This design was run with modified .lib files in place of the original ASAP7 PDK's. Gate delays, capacitances and power were changed (see the excerpt below), so these are not the results of the original ASAP7. The PDK's .lef, .gds and wire RC files are unchanged.

## config.mk

```make
export PLATFORM = asap7
export DESIGN_NAME = ntt_stage_sched
export DESIGN_NICKNAME = d
export VERILOG_FILES = /design/src/rtl/ntt_stage_sched.sv
export SDC_FILE = /design/constraint.sdc
export NUM_CORES = 1
export LEC_CHECK = 0
export ABC_CLOCK_PERIOD_IN_PS = 1210
export BUFFER_PORTS_ARGS = -buffer_cell BUFx4_ASAP7_75t_R
export CAP_MARGIN = 25
export CORE_ASPECT_RATIO = 1.4
export CORE_MARGIN = 0.75
export CORE_UTILIZATION = 56
export CORNER = TC
export DETAILED_ROUTE_END_ITERATION = 8
export PLACE_DENSITY = 0.87
export SLEW_MARGIN = 20
export SYNTH_ARGS = -nofsm -noshare
export SYNTH_HDL_FRONTEND = slang
export SYNTH_SLANG_ARGS = --single-unit
export TC_NLDM_LIB_FILES = /design/modified/asap7sc7p5t_AO_RVT_TT_nldm_211120.lib /design/modified/asap7sc7p5t_INVBUF_RVT_TT_nldm_220122.lib /design/modified/asap7sc7p5t_OA_RVT_TT_nldm_211120.lib /design/modified/asap7sc7p5t_SIMPLE_RVT_TT_nldm_211120.lib /design/modified/asap7sc7p5t_SEQ_RVT_TT_nldm_220123.lib
```

## constraint.sdc

```tcl
# times in ps, capacitances in fF
create_clock -name clk -period 1210 [get_ports clk]
set_clock_uncertainty 15 [all_clocks]
set_input_delay 121 -clock clk [delete_from_list [all_inputs] [get_ports clk]]
set_output_delay 121 -clock clk [all_outputs]
set_load 0.5 [all_outputs]
```

## src/rtl/ntt_stage_sched.sv

```systemverilog
// ntt_stage_sched: walks one forward in-place Cooley-Tukey NTT pass over an
// N-point memory, issuing one butterfly command (a, b, twiddle index) per
// accepted handshake. It leaves a programmable idle gap after every stage so
// the butterfly pipeline can finish writing back before the next stage reads.
module ntt_stage_sched #(
  parameter int LOG_N     = 3,
  parameter int STAGE_GAP = 2
) (
  input  logic             clk,
  input  logic             rst,
  input  logic             start,
  output logic             busy,
  output logic             done,
  output logic             bf_valid,
  input  logic             bf_ready,
  output logic [LOG_N-1:0] bf_addr_a,
  output logic [LOG_N-1:0] bf_addr_b,
  output logic [LOG_N-1:0] psi_addr,
  output logic [LOG_N-1:0] stage,
  output logic             bf_last
);

  // Butterfly index k counts 0..N/2-1 within a stage; stage s counts 0..LOG_N-1.
  localparam logic [LOG_N-1:0] K_LAST = LOG_N'((1 << (LOG_N - 1)) - 1);
  localparam logic [LOG_N-1:0] S_LAST = LOG_N'(LOG_N - 1);
  localparam logic [LOG_N-1:0] HALF   = LOG_N'(1 << (LOG_N - 1));
  localparam logic [LOG_N-1:0] ONE    = LOG_N'(1);
  // With no gap configured the GAP state is never entered, so its terminal
  // count value is irrelevant; clamp to zero to keep the constant in range.
  localparam logic [3:0]       G_LAST = (STAGE_GAP == 0) ? 4'd0 : 4'(STAGE_GAP - 1);

  typedef enum logic [1:0] {
    S_IDLE,
    S_RUN,
    S_GAP,
    S_DONE
  } state_t;

  state_t           state_q, state_d;
  logic [LOG_N-1:0] s_q, s_d;
  logic [LOG_N-1:0] k_q, k_d;
  logic [3:0]       g_q, g_d;
  logic             busy_q, busy_d;
  logic             done_q, done_d;
  logic             valid_q, valid_d;
  logic             last_q, last_d;
  logic [LOG_N-1:0] addr_a_q, addr_a_d;
  logic [LOG_N-1:0] addr_b_q, addr_b_d;
  logic [LOG_N-1:0] psi_q, psi_d;

  logic [LOG_N-1:0] t_v;
  logic [LOG_N-1:0] i_v;
  logic [LOG_N-1:0] j_v;
  logic [LOG_N-1:0] a_v;

  // Next-state sequencing of stage/butterfly/gap counters.
  always_comb begin
    state_d = state_q;
    s_d     = s_q;
    k_d     = k_q;
    g_d     = g_q;
    unique case (state_q)
      S_IDLE: begin
        if (start) begin
          state_d = S_RUN;
          s_d     = '0;
          k_d     = '0;
        end
      end
      S_RUN: begin
        if (bf_ready) begin
          if (k_q != K_LAST) begin
            k_d = k_q + ONE;
          end else begin
            k_d = '0;
            g_d = '0;
            if (STAGE_GAP > 0) begin
              state_d = S_GAP;
            end else if (s_q == S_LAST) begin
              state_d = S_DONE;
            end else begin
              s_d = s_q + ONE;
            end
          end
        end
      end
      S_GAP: begin
        g_d = g_q + 4'd1;
        if (g_q == G_LAST) begin
          g_d = '0;
          if (s_q == S_LAST) begin
            state_d = S_DONE;
          end else begin
            s_d     = s_q + ONE;
            state_d = S_RUN;
          end
        end
      end
      S_DONE: begin
        state_d = S_IDLE;
      end
      default: begin
        state_d = S_IDLE;
      end
    endcase
  end

  // Address arithmetic for the command that will be presented next cycle.
  // t = N >> (s+1) equals (N/2) >> s, the group index i picks the twiddle,
  // and i*2t is formed as (i << 1) << (LOG_N-1-s) so nothing leaves LOG_N bits.
  always_comb begin
    t_v = HALF >> s_d;
    i_v = k_d >> (S_LAST - s_d);
    j_v = k_d & (t_v - ONE);
    a_v = ((i_v << 1) << (S_LAST - s_d)) | j_v;

    busy_d   = (state_d != S_IDLE);
    done_d   = (state_d == S_DONE);
    valid_d  = (state_d == S_RUN);
    last_d   = (state_d == S_RUN) && (s_d == S_LAST) && (k_d == K_LAST);
    addr_a_d = addr_a_q;
    addr_b_d = addr_b_q;
    psi_d    = psi_q;
    if (state_d == S_RUN) begin
      addr_a_d = a_v;
      addr_b_d = a_v + t_v;
      psi_d    = (ONE << s_d) + i_v;
    end
  end

  // Single register bank for FSM state, counters and all registered outputs.
  always_ff @(posedge clk) begin
    if (rst) begin
      state_q  <= S_IDLE;
      s_q      <= '0;
      k_q      <= '0;
      g_q      <= '0;
      busy_q   <= 1'b0;
      done_q   <= 1'b0;
      valid_q  <= 1'b0;
      last_q   <= 1'b0;
      addr_a_q <= '0;
      addr_b_q <= '0;
      psi_q    <= '0;
    end else begin
      state_q  <= state_d;
      s_q      <= s_d;
      k_q      <= k_d;
      g_q      <= g_d;
      busy_q   <= busy_d;
      done_q   <= done_d;
      valid_q  <= valid_d;
      last_q   <= last_d;
      addr_a_q <= addr_a_d;
      addr_b_q <= addr_b_d;
      psi_q    <= psi_d;
    end
  end

  assign busy      = busy_q;
  assign done      = done_q;
  assign bf_valid  = valid_q;
  assign bf_last   = last_q;
  assign bf_addr_a = addr_a_q;
  assign bf_addr_b = addr_b_q;
  assign psi_addr  = psi_q;
  assign stage     = s_q;

endmodule
```

## asap7_excerpts/config.mk

```make
# Excerpt of asap7/config.mk
# A value set with ?= is a default, which the design's own settings replace.
export DONT_USE_CELLS          = *x1p*_ASAP7* *xp*_ASAP7*
export DONT_USE_CELLS          += SDF* ICG*
export IO_PLACER_H             ?= M4
export IO_PLACER_V             ?= M5
export PLACE_DENSITY ?= 0.60
export MIN_ROUTING_LAYER       ?= M2
export MIN_CLK_ROUTING_LAYER   ?= M4
export MAX_ROUTING_LAYER       ?= M7
```

## asap7_excerpts/tech.lef

```lef
# Excerpt of asap7/lef/asap7_tech_1x_201209.lef
LAYER M1
  TYPE ROUTING ;
  DIRECTION VERTICAL ;
  PITCH 0.036 ;
  WIDTH 0.018 ;
END M1
LAYER M2
  TYPE ROUTING ;
  DIRECTION HORIZONTAL ;
  WIDTH 0.018 ;
  PITCH 0.045 0.036 ;
END M2
LAYER M3
  TYPE ROUTING ;
  DIRECTION VERTICAL ;
  PITCH 0.036 ;
  WIDTH 0.018 ;
END M3
LAYER M4
  TYPE ROUTING ;
  DIRECTION HORIZONTAL ;
  PITCH 0.048 ;
  WIDTH 0.024 ;
END M4
LAYER M5
  TYPE ROUTING ;
  DIRECTION VERTICAL ;
  PITCH 0.048 ;
  WIDTH 0.024 ;
END M5
LAYER M6
  TYPE ROUTING ;
  DIRECTION HORIZONTAL ;
  PITCH 0.064 ;
  WIDTH 0.032 ;
END M6
LAYER M7
  TYPE ROUTING ;
  DIRECTION VERTICAL ;
  PITCH 0.064 ;
  WIDTH 0.032 ;
  TYPE ROUTING ;
  DIRECTION VERTICAL ;
END M7
# Excerpt of asap7/lef/asap7sc7p5t_28_R_1x_220121a.lef
SITE asap7sc7p5t
  CLASS CORE ;
  SIZE 0.054 BY 0.270 ;
END asap7sc7p5t
```

## asap7_excerpts/setRC.tcl

```tcl
# Excerpt of asap7/setRC.tcl
# Resistance in kohm and capacitance in fF, per um of wire. Final timing uses extracted values instead.
set_layer_rc -layer M2 -resistance 4.62311E-02 -capacitance 1.84542E-01
set_layer_rc -layer M3 -resistance 3.63251E-02 -capacitance 1.53955E-01
set_layer_rc -layer M4 -resistance 2.03083E-02 -capacitance 1.89434E-01
set_layer_rc -layer M5 -resistance 1.93005E-02 -capacitance 1.71593E-01
set_layer_rc -layer M6 -resistance 1.18619E-02 -capacitance 1.76146E-01
set_layer_rc -layer M7 -resistance 1.25311E-02 -capacitance 1.47030E-01
set_wire_rc -signal -resistance 3.23151E-02 -capacitance 1.73323E-01
set_wire_rc -clock -resistance 5.13971E-02 -capacitance 1.44549E-01
```

## asap7_excerpts/modified/cells.lib

```liberty
/* modified .lib (not the original values) */
/* An excerpt, not the whole library; the values are the modified ones that the flow read. Cells:
   for some kinds of gate, the type with the most total area after synthesis of the first run. Some
   cells of the worst setup path after synthesis of the first run are included. Some of that path's
   arcs have their delay table, with only the index points near the path's slews and loads. The
   other tables are samples, cut to their first index points. All files have the units and
   conditions of the first. Other cells, attributes and tables are omitted. */
/* /design/modified/asap7sc7p5t_AO_RVT_TT_nldm_211120.lib (modified) */
library (asap7sc7p5t_AO_RVT_TT_nldm_211120) {
  delay_model : table_lookup;
  capacitive_load_unit (1,ff);
  leakage_power_unit : "1pW";
  time_unit : "1ps";
  voltage_unit : "1V";
  nom_voltage : 0.7;
  lu_table_template (delay_template_7x7_x1) {
    variable_1 : input_net_transition;
    variable_2 : total_output_net_capacitance;
  }
  cell (AO21x1_ASAP7_75t_R) {
    area : 0.08748;
    leakage_power () {
      value : 123.76;
    }
    pin (Y) {
      direction : output;
      function : "(A1 * A2) + (B)";
    }
    pin (A1) {
      direction : input;
      capacitance : 0.505983;
      rise_capacitance : 0.505983;
      fall_capacitance : 0.498206;
    }
    pin (A2) {
      direction : input;
      capacitance : 0.518718;
      rise_capacitance : 0.518718;
      fall_capacitance : 0.518345;
    }
    pin (B) {
      direction : input;
      capacitance : 0.519371;
      rise_capacitance : 0.513704;
      fall_capacitance : 0.519371;
    }
  }
  cell (AO21x2_ASAP7_75t_R) {
    area : 0.10206;
    pin (Y) {
      direction : output;
      function : "(A1 * A2) + (B)";
      timing () {
        related_pin : "A1";
        timing_sense : positive_unate;
        timing_type : combinational;
        cell_fall (delay_template_7x7_x1) {
          index_1 ("5, 10, 20");
          index_2 ("1.44, 2.88");
          values ( \
            "24.2869, 27.7812", \
            "25.6917, 29.1681", \
            "28.9825, 32.4551" \
          );
        }
      }
    }
    pin (A1) {
      direction : input;
      capacitance : 0.506268;
      rise_capacitance : 0.506268;
      fall_capacitance : 0.499377;
    }
    pin (A2) {
      direction : input;
      capacitance : 0.520338;
      rise_capacitance : 0.520338;
      fall_capacitance : 0.519972;
    }
    pin (B) {
      direction : input;
      capacitance : 0.520926;
      rise_capacitance : 0.514337;
      fall_capacitance : 0.520926;
    }
  }
}
/* /design/modified/asap7sc7p5t_INVBUF_RVT_TT_nldm_220122.lib (modified) */
library (asap7sc7p5t_INVBUF_RVT_TT_nldm_211120) {
  lu_table_template (delay_template_7x7_x1) {
    variable_1 : input_net_transition;
    variable_2 : total_output_net_capacitance;
  }
  power_lut_template (power_template_7x7_x1) {
    variable_1 : input_transition_time;
    variable_2 : total_output_net_capacitance;
  }
  cell (BUFx6f_ASAP7_75t_R) {
    area : 0.1458;
    leakage_power () {
      value : 482.941;
    }
    pin (Y) {
      direction : output;
      function : "A";
      timing () {
        related_pin : "A";
        timing_sense : positive_unate;
        timing_type : combinational;
        cell_fall (delay_template_7x7_x1) {
          index_1 ("10, 20, 40");
          index_2 ("2.88, 5.76, 11.52");
          values ( \
            "23.699, 26.7145, 31.7628", \
            "28.4889, 31.4617, 36.5106", \
            "36.5468, 39.6671, 44.8913" \
          );
        }
      }
    }
    pin (A) {
      direction : input;
      capacitance : 1.07055;
      rise_capacitance : 1.0695;
      fall_capacitance : 1.07055;
    }
  }
  cell (INVx1_ASAP7_75t_R) {
    area : 0.04374;
    leakage_power () {
      value : 109.48;
    }
    pin (Y) {
      direction : output;
      function : "!A";
      timing () {
        related_pin : "A";
        timing_sense : negative_unate;
        timing_type : combinational;
        cell_rise (delay_template_7x7_x1) {
          index_1 ("5, 10, 20");
          index_2 ("0.72, 1.44, 2.88");
          values ( \
            "5.31851, 7.57776, 11.9931", \
            "6.69851, 8.94424, 13.3309", \
            "8.92676, 11.7568, 16.2967" \
          );
        }
      }
      internal_power () {
        related_pin : "A";
        rise_power (power_template_7x7_x1) {
          index_1 ("5, 10");
          index_2 ("0.72, 1.44");
          values ( \
            "0.0765929, 0.0785969", \
            "0.0732293, 0.0751199" \
          );
        }
      }
    }
    pin (A) {
      direction : input;
      capacitance : 0.52074;
      rise_capacitance : 0.52074;
      fall_capacitance : 0.520503;
    }
  }
}
/* /design/modified/asap7sc7p5t_OA_RVT_TT_nldm_211120.lib (modified) */
library (asap7sc7p5t_OA_RVT_TT_nldm_211120) {
  lu_table_template (delay_template_7x7_x1) {
    variable_1 : input_net_transition;
    variable_2 : total_output_net_capacitance;
  }
  cell (OA21x2_ASAP7_75t_R) {
    area : 0.10206;
    leakage_power () {
      value : 302.297;
    }
    pin (Y) {
      direction : output;
      function : "(A1 * B) + (A2 * B)";
      timing () {
        related_pin : "A2";
        timing_sense : positive_unate;
        timing_type : combinational;
        cell_fall (delay_template_7x7_x1) {
          index_1 ("20, 40");
          index_2 ("1.44, 2.88");
          values ( \
            "36.4598, 40.9273", \
            "44.2238, 48.7171" \
          );
        }
      }
    }
    pin (A1) {
      direction : input;
      capacitance : 0.621246;
      rise_capacitance : 0.612802;
      fall_capacitance : 0.621246;
    }
    pin (A2) {
      direction : input;
      capacitance : 0.655078;
      rise_capacitance : 0.653995;
      fall_capacitance : 0.655078;
    }
    pin (B) {
      direction : input;
      capacitance : 0.641372;
      rise_capacitance : 0.641372;
      fall_capacitance : 0.632924;
    }
  }
}
/* /design/modified/asap7sc7p5t_SIMPLE_RVT_TT_nldm_211120.lib (modified) */
library (asap7sc7p5t_SIMPLE_RVT_TT_nldm_211120) {
  lu_table_template (delay_template_7x7_x1) {
    variable_1 : input_net_transition;
    variable_2 : total_output_net_capacitance;
  }
  power_lut_template (power_template_7x7_x1) {
    variable_1 : input_transition_time;
    variable_2 : total_output_net_capacitance;
  }
  cell (AND2x2_ASAP7_75t_R) {
    area : 0.08748;
    leakage_power () {
      value : 158.773;
    }
    pin (Y) {
      direction : output;
      function : "(A * B)";
      timing () {
        related_pin : "A";
        timing_sense : positive_unate;
        timing_type : combinational;
        cell_rise (delay_template_7x7_x1) {
          index_1 ("5, 10, 20");
          index_2 ("1.44, 2.88");
          values ( \
            "23.5459, 27.8878", \
            "25.0136, 29.3424", \
            "27.811, 32.1323" \
          );
        }
      }
    }
    pin (A) {
      direction : input;
      capacitance : 0.386661;
      rise_capacitance : 0.386661;
      fall_capacitance : 0.376082;
    }
    pin (B) {
      direction : input;
      capacitance : 0.421058;
      rise_capacitance : 0.42082;
      fall_capacitance : 0.421058;
    }
  }
  cell (NAND2x1_ASAP7_75t_R) {
    area : 0.08748;
    leakage_power () {
      value : 125.905;
    }
    pin (Y) {
      direction : output;
      function : "(!A) + (!B)";
      timing () {
        related_pin : "A";
        timing_sense : negative_unate;
        timing_type : combinational;
        cell_fall (delay_template_7x7_x1) {
          index_1 ("40, 80, 160");
          index_2 ("0.72, 1.44");
          values ( \
            "18.908, 23.322", \
            "23.2878, 29.3334", \
            "27.3043, 35.8751" \
          );
        }
      }
    }
    pin (A) {
      direction : input;
      capacitance : 0.851557;
      rise_capacitance : 0.851557;
      fall_capacitance : 0.820415;
    }
    pin (B) {
      direction : input;
      capacitance : 0.851685;
      rise_capacitance : 0.850405;
      fall_capacitance : 0.851685;
    }
  }
  cell (NOR2x1_ASAP7_75t_R) {
    area : 0.08748;
    leakage_power () {
      value : 171.511;
    }
    pin (Y) {
      direction : output;
      function : "(!A * !B)";
      timing () {
        related_pin : "A";
        timing_sense : negative_unate;
        timing_type : combinational;
        cell_rise (delay_template_7x7_x1) {
          index_1 ("5, 10, 20");
          index_2 ("0.72, 1.44, 2.88");
          values ( \
            "10.4457, 13.6034, 19.8241", \
            "12.138, 15.3206, 21.5736", \
            "14.8248, 18.3663, 24.6529" \
          );
        }
      }
      internal_power () {
        related_pin : "B";
        rise_power (power_template_7x7_x1) {
          index_1 ("5, 10, 20");
          index_2 ("0.72, 1.44, 2.88");
          values ( \
            "0.134568, 0.137205, 0.1391", \
            "0.130301, 0.13436, 0.135485", \
            "0.127372, 0.129534, 0.131937" \
          );
        }
      }
    }
    pin (A) {
      direction : input;
      capacitance : 0.841142;
      rise_capacitance : 0.809544;
      fall_capacitance : 0.841142;
    }
    pin (B) {
      direction : input;
      capacitance : 0.854431;
      rise_capacitance : 0.854431;
      fall_capacitance : 0.852356;
    }
  }
  cell (OR3x1_ASAP7_75t_R) {
    area : 0.08748;
    leakage_power () {
      value : 188.682;
    }
    pin (Y) {
      direction : output;
      function : "(A) + (B) + (C)";
    }
    pin (A) {
      direction : input;
      capacitance : 0.443632;
      rise_capacitance : 0.443632;
      fall_capacitance : 0.442059;
    }
    pin (B) {
      direction : input;
      capacitance : 0.414797;
      rise_capacitance : 0.406307;
      fall_capacitance : 0.414797;
    }
    pin (C) {
      direction : input;
      capacitance : 0.415011;
      rise_capacitance : 0.40573;
      fall_capacitance : 0.415011;
    }
  }
  cell (OR5x1_ASAP7_75t_R) {
    area : 0.11664;
    pin (Y) {
      direction : output;
      function : "(A) + (B) + (C) + (D) + (E)";
      timing () {
        related_pin : "E";
        timing_sense : positive_unate;
        timing_type : combinational;
        cell_fall (delay_template_7x7_x1) {
          index_1 ("20, 40, 80");
          index_2 ("0.72, 1.44, 2.88");
          values ( \
            "64.3917, 70.4114, 80.0937", \
            "68.6884, 74.7263, 84.3949", \
            "75.1352, 81.2848, 91.0884" \
          );
        }
      }
    }
    pin (A) {
      direction : input;
      capacitance : 0.387496;
      rise_capacitance : 0.387496;
      fall_capacitance : 0.386473;
    }
    pin (B) {
      direction : input;
      capacitance : 0.35225;
      rise_capacitance : 0.343617;
      fall_capacitance : 0.35225;
    }
    pin (C) {
      direction : input;
      capacitance : 0.351004;
      rise_capacitance : 0.342124;
      fall_capacitance : 0.351004;
    }
    pin (D) {
      direction : input;
      capacitance : 0.351477;
      rise_capacitance : 0.342781;
      fall_capacitance : 0.351477;
    }
    pin (E) {
      direction : input;
      capacitance : 0.379458;
      rise_capacitance : 0.370132;
      fall_capacitance : 0.379458;
    }
  }
}
/* /design/modified/asap7sc7p5t_SEQ_RVT_TT_nldm_220123.lib (modified) */
library (asap7sc7p5t_SEQ_RVT_TT_nldm_220123) {
  lu_table_template (delay_template_7x7) {
    variable_1 : input_net_transition;
    variable_2 : total_output_net_capacitance;
  }
  power_lut_template (passive_power_template_7x1) {
    variable_1 : input_transition_time;
  }
  cell (DFFHQNx1_ASAP7_75t_R) {
    area : 0.2916;
    leakage_power () {
      value : 369.877;
    }
    pin (QN) {
      direction : output;
      function : "IQN";
      timing () {
        related_pin : "CLK";
        timing_sense : non_unate;
        timing_type : rising_edge;
        cell_rise (delay_template_7x7) {
          index_1 ("5, 10");
          index_2 ("1.44, 2.88, 5.76");
          values ( \
            "72.9795, 84.1698, 102.934", \
            "75.4205, 86.6132, 105.374" \
          );
        }
      }
    }
    pin (CLK) {
      direction : input;
      capacitance : 0.41302;
      rise_capacitance : 0.412786;
      fall_capacitance : 0.41302;
      internal_power () {
        when : "(!D * !QN)";
        fall_power (passive_power_template_7x1) {
          index_1 ("5, 10, 20");
          values ( \
            "0.45907, 0.456324, 0.451605" \
          );
        }
      }
    }
    pin (D) {
      direction : input;
      capacitance : 0.486175;
      rise_capacitance : 0.486175;
      fall_capacitance : 0.483464;
    }
    ff (IQN,IQNN) {
      clocked_on : "CLK";
      next_state : "!D";
    }
  }
}
```

Results with the modified .lib:
# Word-level counts from Yosys, hierarchy flattened
# Cells that the tools add are included.
[word_totals]
regBits = 25
latch_bits = 0
ramBits = 0
rom_bits = 0
in_bits = 4
out_inout_bits = 16
word_cells = 60
mem_count = 0
[classes]
n_addsub = 7
n_mul = 0
div_mod_pow = 0
n_lt_le_gt_ge = 0
eq_ne = 12
n_shift = 4
muxes = 18
n_bitwise = 2
reduce_logical = 6
[op_table]
columns = ["op", "count"]
rows = [
  ["$mux 3", 6],
  ["$mux 4", 3],
  ["$pmux 3 s2", 2],
  ["$mux 2", 5],
  ["$eq 3x2->1 const B", 3],
  ["$pmux 2 s4", 1],
  ["$pmux 4 s2", 1],
  ["$add 3x1->3 const B", 2],
  ["$add 3x3->3", 2],
  ["$eq 2x2->1 const B", 3],
  ["$add 4x1->4 const B", 1],
  ["$eq 2x1->1 const B", 2],
  ["$eq 4x1->1 const B", 1],
  ["$ne 2x2->1 const B", 2],
  ["$reduce_bool 2->1", 2],
  ["$and 3x3->3", 1],
  ["$ne 3x2->1 const B", 1],
  ["$or 3x3->3", 1],
  ["$reduce_and 3->1", 1],
  ["$shl 1x3->3 const A", 1],
  ["$shl 3x3->3", 1],
  ["$shr 3x3->3", 1],
  ["$shr 3x3->3 const A", 1],
  ["$sub 2x3->3 const A", 1],
  ["3 further kinds", 4],
]

# Longest topological paths before layout
# Gate-level depths: netlist of the first run.
[logic_depth]
ltp_word = 9
ltp_mapped = 10
mapped_depth_nobuf = 7

# Worst setup path after synthesis of the first run
# No wires, ideal clock.
[synth_timing]
kind = "reg-to-reg"
startpoint = "register g_q[2]"
endpoint = "register psi_q[0], in the netlist psi_addr[0]"
setup_ps = 7.9
arrival_time_ps = 440.8
t_required_ps = 1187.1
setup_slack_ps = 746.3
path_stages_with_launch = 11
n_path_buf = 3
period_less_slack_ps = 463.7
cell_sequence = "DFFHQNx1 NAND2x1 OR5x1 BUFx6f OR2x2 BUFx6f AO21x2 OA211x2 OA21x2 OR3x1 BUFx3"
[synth_between]
elab_chain_len = 6
word_cells_on_any_way = 10
cone_classes = "add/sub (2); eq/ne (2); shift (2); mux (4)"
[synth_rtl]
columns = ["item", "line_no", "source"]
rows = [
  ["from (decl)", "42", "logic [3:0] g_q, g_d;"],
  ["from (signal assigned)", "149", "g_q <= g_d;"],
  ["$eq 4x1->1 (*)", "89", "if (g_q == G_LAST) begin"],
  ["$mux 3", "89", ""],
  ["$pmux 3 s2", "62", "unique case (state_q)"],
  ["$sub 2x3->3", "113", "i_v = k_d >> (S_LAST - s_d);"],
  ["$shr 3x3->3", "113", ""],
  ["$add 3x3->3", "127", "psi_d = (ONE << s_d) + i_v;"],
  ["to (signal assigned)", "156", "psi_q <= psi_d;"],
  ["to (decl)", "49", "logic [LOG_N-1:0] psi_q, psi_d;"],
]
# Every way passes the cells marked *; elsewhere a longest branch is shown, timed or not.
# A chain may end at the register's enable or synchronous reset.

# Worst setup path after layout of the first run
[layout_timing]
startpoint = "register state_q[0]"
endpoint = "register addr_b_q[2], in the netlist bf_addr_b[2]"
[layout_between]
elab_chain_len = 7
word_cells_on_any_way = 20
cone_classes = "add/sub (3); eq/ne (4); shift (3); mux (7); bitwise (2); reduce/logical (1)"
[layout_rtl]
columns = ["item", "line_no", "source"]
rows = [
  ["from (decl)", "39", "state_t state_q, state_d;"],
  ["from (signal assigned)", "146", "state_q <= state_d;"],
  ["$eq 2x2->1 or $logic_not 2->1 (tied branches)", "62", ""],
  ["$pmux 3 s2", "62", ""],
  ["$sub 2x3->3 or $shr 3x3->3 (tied branches)", "113, 115, 112", ""],
  ["$shr 3x3->3 or $sub 3x1->3 (tied branches)", "113, 114", ""],
  ["$shl 3x3->3 or $and 3x3->3 (tied branches)", "115, 114", ""],
  ["$or 3x3->3", "115", "a_v = ((i_v << 1) << (S_LAST - s_d)) | j_v;"],
  ["$add 3x3->3", "126", "addr_b_d = a_v + t_v;"],
  ["to (signal assigned)", "155", "addr_b_q <= addr_b_d;"],
  ["to (decl)", "48", "logic [LOG_N-1:0] addr_b_q, addr_b_d;"],
]
# Parallel ways exist; a longest one is shown, timed or not.

# Use of the excerpt's cells after synthesis of the first run
[synth_cells_by_type]
columns = ["lib_cell", "count", "total_area_um2"]
rows = [
  ["DFFHQNx1", 25, 7.290],
  ["INVx1", 28, 1.225],
  ["NOR2x1", 14, 1.225],
  ["OR3x1", 13, 1.137],
  ["OA21x2", 9, 0.919],
  ["AND2x2", 10, 0.875],
  ["AO21x1", 10, 0.875],
  ["NAND2x1", 7, 0.612],
  ["BUFx6f", 4, 0.583],
  ["OR5x1", 1, 0.117],
  ["AO21x2", 1, 0.102],
  ["types not in the excerpt (22)", 61, 7.421],
  ["all cells", 183, 22.380],
]

# Worst setup path after synthesis of the first run, arc by arc
# No wires, ideal clock.
[synth_path_start]
kind = "reg-to-reg"
launch_clk_at_ps = 0.0
[synth_path_arcs]
columns = ["lib_cell", "pins", "edge_in_out", "input_slew_ps", "load_fF", "cell_delay_ps"]
rows = [
  ["DFFHQNx1", "CLK to QN", "rise to rise", 0.0, 3.67, 86.9],
  ["NAND2x1", "A to Y", "rise to fall", 61.5, 0.79, 21.8],
  ["OR5x1", "E to Y", "fall to fall", 23.4, 1.07, 68.1],
  ["BUFx6f", "A to Y", "fall to fall", 25.4, 4.16, 32.0],
  ["OR2x2", "A to Y", "fall to fall", 13.2, 1.07, 32.7],
  ["BUFx6f", "A to Y", "fall to fall", 13.3, 3.85, 26.3],
  ["AO21x2", "A1 to Y", "fall to fall", 12.2, 1.81, 27.3],
  ["OA211x2", "C to Y", "fall to fall", 13.1, 1.73, 52.3],
  ["OA21x2", "A2 to Y", "fall to fall", 21.4, 0.44, 33.9],
  ["OR3x1", "A to Y", "fall to fall", 10.4, 0.56, 34.7],
  ["BUFx3", "A to Y", "fall to fall", 14.5, 0.48, 24.8],
]
[synth_path_end]
arrival_time_ps = 440.8
t_required_ps = 1187.1
setup_slack_ps = 746.3

Results with the modified .lib:
==> flow_summary.ini, run 1 <==
[outcome]
outcome = completed

[timing]
rsz0062_at_grt = false
slew_headroom_pct = 59.91
fmax_mhz = 2049
slew_viol_final = 0
fin_setup_tns_ps = 0
period_needed_ps = 488.1
hold_viol_final = 0
tightest_slew_ps = 128.3
setup_viol = 0
timing.final.crit_share_pct = 40.34

[logic_synthesis]
synth-seq-cells = 25
synth_top_cell_by_area = DFFHQNx1
synth_top_area_share_pct = 32.57
synth_nets = 187
synth-seq-area-share_pct = 32.57
ys_warn_count = 1
synthFlopType = DFFHQNx1
syn_area_sq_um = 22.38
synth.most_common_cell = INVx1
synth_area_per_cell_sq_um = 0.1223
ys_top_cells_by_area = DFFHQNx1 33%, INVx1 5.5%, NOR2x1 5.5%
async_flop_share_pct = 0
synth_common_cells = 28 x INVx1, 25 x DFFHQNx1, 14 x NOR2x1
syn_inst = 183
netlist-cell-type-count = 33

[route]
dr_wl_m3_microns = 217
wl_per_cell_microns = 1.502
drc = 0
num_vias = 1590
vias_per_cell = 6.386
wl_m4_microns = 20
top_layer = M5
totalWireLength_microns = 374
ant_nets = 0
first_iter_violations = 43
drt-m2-wl_microns = 126
drt_first_pass_iters = 4

[worst_setup_path]
cp.arrival_ps = 526
worstPathRequired_ps = 1248
end_kind = flip-flop
critical_path_class = reg -> reg
worstPathMaxFanout = 11
critical_path.startpoint_type = flip-flop

[layout]
diodes = 0
post-route-util_pct = 65.57
fillers = 199
fin_cells = 249
syn2layout_area_growth_pct = 13.03
nets = 200
final_layout_size_suffix_gt1_share_pct = 31.28
fin_area_sq_um = 25.30

[grt]
grt_max_degree = 22
grt_overflow_total = 0
first_global_vias = 1596
grt_usage_pct = 7.947
grt_pass1_wl_microns = 652

[cts]
cts.sinks = 25
insertion_delay_ps = 69
holdBufCountCts = 0
cts_setup_buffers = 0
clockBufferDepth = 2
clk_root_buffer_cell = BUFx2
cts_made_buffers = 3
clkSlewWorstSetupHoldPaths_ps = 57
cts_tree = done
ctsHtreeMaxLevel = 1
cts_resized = 0

[power_and_ir_drop]
peakVddDrop_v = 0.0007130
pwr_density_cell_nw_per_um2 = 1501
totalPowerFinal_mw = 0.03796
total_leakage_power_nw = 34.34

[place]
postPlaceCellArea_sq_um = 24.76
place_inst = 245
dp_hpwl_microns = 295.8
portBuffers = 19
gp_congestion = 0.4966

[floorplanning]
initial_utilization_pct = 58.01
die_h_microns = 8.979
die_area_sq_um = 61.43
core_area_sq_um = 38.58
fp.dieW_microns = 6.842
io_pins = 20
fp-row-count = 27

[worst_hold_path]
hp-class = reg -> reg

[job]
drv_cap = 0
==> per-stage QoR <==
stage	hold WS, ps	setup WS, ps
global placement	59.76	732.1
finish	60.20	721.9
global route	62.07	705.3
floorplan	57.38	746.3
CTS	60.30	726.7
detailed placement	60.17	721.8
==> per-layer routing <==
layer  up-vias  track usage (%)
M4          16            1.065
M1         650                -
M6           0                0
M5           0            2.183
M7           -                0
M3          71            19.84
M2         853            14.64
==> cell families (layout without fill, tap and decap cells) <==
logic type | count (synthesis) | in the layout | share of synthesized area [%]
and+or+nand+nor | 70 | 70 | 29.25
DFF | 25 | 25 | 32.57
buffers and inverters | 40 | 52 | 10.81
AOI/OAI and AO/OA | 48 | 48 | 27.36
==> cell type report <==
type,instances,area [sq um],area share (%)
repair buffers,19,1.939,7.666
clock buffers,4,0.5395,2.133
inverters,29,1.283,5.072
flip-flops and latches,25,7.290,28.82
well taps,54,1.575,6.225
multi-input cells,118,12.67,50.09
==> report_power, final <==
part / total, mW / switching [mW] / leakage, nW / internal, mW
clock network: 0.0122 / 0.00732 / 0.845 / 0.00488
registers: 0.0207 / 0.000635 / 8.95 / 0.0201
logic: 0.00502 / 0.00276 / 24.5 / 0.00223
total: 0.0380 / 0.0107 / 34.3 / 0.0272
==> path summary, 6_finish.rpt <==
check,from,endpoint,slack [ps],depth (start not counted)
max reg2reg,state_q[0]$_SDFF_PP0_,bf_addr_b[2]$_SDFFE_PP0P_,722,7
min reg2reg,bf_addr_a[1]$_SDFFE_PP0P_,bf_addr_a[1]$_SDFFE_PP0P_,60,1
max,state_q[0]$_SDFF_PP0_,bf_addr_b[2]$_SDFFE_PP0P_,722,7
min,bf_addr_a[1]$_SDFFE_PP0P_,bf_addr_a[1]$_SDFFE_PP0P_,60,1
==> registers in the layout, indices dropped and copies added (netlist names), 2 cells and up <==
register / flops
g_q: 4
bf_addr_b: 3
state_q: 2
bf_addr_a: 3
psi_addr: 3
k_q: 3
stage: 3
==> layout by cell type (no fill, tap or decap), types with 2 or more instances in the layout <==
master	n
INVx1	28
DFFHQNx1	25
BUFx4	19
NOR2x1	14
OR3x1	13
AO21x1	10
AND2x2	10
OA21x2	9
NAND2x1	7
AND3x1	7
AOI21x1	6
OR2x2	6
OR4x1	5
AOI211x1	5
OA211x2	5
OAI21x1	3
BUFx2	3
AND5x1	2
NAND3x1	2
AOI221x1	2
OA31x2	2
==> critical path, stage by stage (launching register included) <==
cell	delay, ps
DFFHQNx1	137
INVx1	26
OR5x1	89
OR2x2	57
AO21x2	34
OA221x2	43
OA211x2	54
AOI221x1	17
Power figures use the tool's default switching activity.
==> inputs of run 2 (changes only) <==
Settings changed: ABC_CLOCK_PERIOD_IN_PS 1210 to 500.
Clock period 1210 ps to 500 ps, I/O delays scaled along.
Results with the modified .lib:
==> run 2 against run 1 <==
Core utilization increased by 0.87 points. Via count fell by 0.31%. Maximum frequency up 5.0%. Cell count is 1.6% higher. Highest routed layer unchanged. Critical path type unchanged.
==> flow_summary.ini, run 2 (synthesis results as in run 1) <==
[outcome]
outcome = completed

[floorplanning]
core_area_sq_um = 38.58
fp.dieW_microns = 6.842
io_pins = 20
fp-row-count = 27
initial_utilization_pct = 58.01
die_h_microns = 8.979
die_area_sq_um = 61.43

[cts]
cts_tree = done
insertion_delay_ps = 67
cts_resized = 0
clk_root_buffer_cell = BUFx2
holdBufCountCts = 1
cts_setup_buffers = 0
clkSlewWorstSetupHoldPaths_ps = 54
cts.sinks = 25
cts_made_buffers = 3
clockBufferDepth = 2
ctsHtreeMaxLevel = 1

[power_and_ir_drop]
netSwitchingFraction_pct = 27.45
totalPowerFinal_mw = 0.09111
p_int_mw = 0.06607
p_seq_share_pct = 54.5
clkPwrFrac_pct = 31.2
pwr_density_cell_nw_per_um2 = 3555
total_leakage_power_nw = 34.94
p_switching_mw = 0.02501
comb_power_share_pct = 14.3
peakVddDrop_v = 0.001383

[worst_setup_path]
end_kind = flip-flop
critical_path_class = reg -> reg
worstPathMaxFanout = 7
critical_path.startpoint_type = flip-flop
cp.arrival_ps = 496
worstPathRequired_ps = 531
ff2ff_path_depth = 7

[place]
dp_hpwl_microns = 300.9
gp_congestion = 0.5048
portBuffers = 19

[timing]
fin_setup_tns_ps = 0
rsz0062_at_grt = false
period_needed_ps = 464.9
tightest_slew_ps = 86.48
timing.final.crit_share_pct = 92.98
slew_viol_final = 0
fmax_mhz = 2151
slew_headroom_pct = 72.97
hold_viol_final = 0
setup_viol = 0
whs_ps = 20.82

[layout]
syn2layout_area_growth_pct = 14.53
largest_reg_flops = 4
regMostFlops = g_q
final_layout_size_suffix_gt1_share_pct = 32.66
layout_common_cells = 28 x INVx1, 25 x DFFHQNx1, 19 x BUFx4, 14 x NOR2x1, 13 x OR3x1
diodes = 0
nets = 204
mostFrequentLayoutCell = INVx1

[route]
vias_per_cell = 6.265
ant_nets = 0
first_iter_violations = 22
drc = 0
totalWireLength_microns = 372
drt_first_pass_iters = 2
num_vias = 1585
wl_per_cell_microns = 1.470

[grt]
first_global_vias = 1524
use_m4_pct = 1.331
m2_usage_pct = 13.55
grt_max_degree = 22
busiest_layer = M3
grt.m3_usage_pct = 19.21
grt_pass1_wl_microns = 617
grt_overflow_total = 0
grt_usage_pct = 7.752

[worst_hold_path]
min_path_cells = 3
hp-class = in -> reg

[job]
drv_cap = 0
[run 2: metal layers]
layer  share of wire, %  vias to the layer above  wire length [microns]
M7                    0                        -                      0
M6                    0                        0                      0
M5                  3.0                        0                     11
M4                  4.8                       13                     18
M3                   59                       60                    219
M2                   33                      854                    123
M1                    -                      658                      -
[run 2: final timing paths]
| kind | from | endpoint | slack [ps] |
|---|---|---|---|
| max reg2reg | g_q[2]$_SDFFE_PP0P_ | bf_addr_b[2]$_SDFFE_PP0P_ | 35 |
| max | g_q[2]$_SDFFE_PP0P_ | bf_addr_b[2]$_SDFFE_PP0P_ | 35 |
| min reg2reg | bf_addr_a[1]$_SDFFE_PP0P_ | bf_addr_a[1]$_SDFFE_PP0P_ | 60 |
| min | rst | g_q[1]$_SDFFE_PP0P_ | 21 |
[run 2: metrics by stage]
stage                     instances  util [%]  setup WS (ps)  area (sq um)
after floorplan                 183         -          36.27         22.38
after global placement          248     64.85          59.18         25.02
after detailed placement        248     64.85          49.46         25.02
after CTS                       253     66.44          37.45         25.63
after global routing            253     66.44          24.42         25.63
final                           253     66.44          35.09         25.63
[run 2: power by group through the flow]
| stage | clock network, mW | logic (mW) | registers, mW |
|---|---|---|---|
| 4_1_cts | 0.0291 | 0.0131 | 0.0497 |
| 3_5_place_dp | 0 | 0.0130 | 0.0519 |
| 3_3_place_gp | 0 | 0.0128 | 0.0518 |
| 5_1_grt | 0.0304 | 0.0139 | 0.0499 |
| 6_report | 0.0284 | 0.0130 | 0.0497 |
| 2_1_floorplan | 0 | 0.00984 | 0.0517 |
[run 2: worst max-delay path, stage by stage (launching register included)]
cell and delay (ps):
DFFHQNx1 110, NAND2x1 24, OR5x1 92, OR2x2 56
AO21x2 33, OA221x2 42, OA211x2 53, AOI221x1 17
[run 2: cell type report]
type,count,area [sq um]
Sequential cell,25,7.290
Inverter,29,1.283
Tap cell,54,1.575
Timing Repair Buffer,23,2.274
Fill cell,201,12.95
Multi-Input combinational cell,118,12.67
Clock buffer,4,0.5395
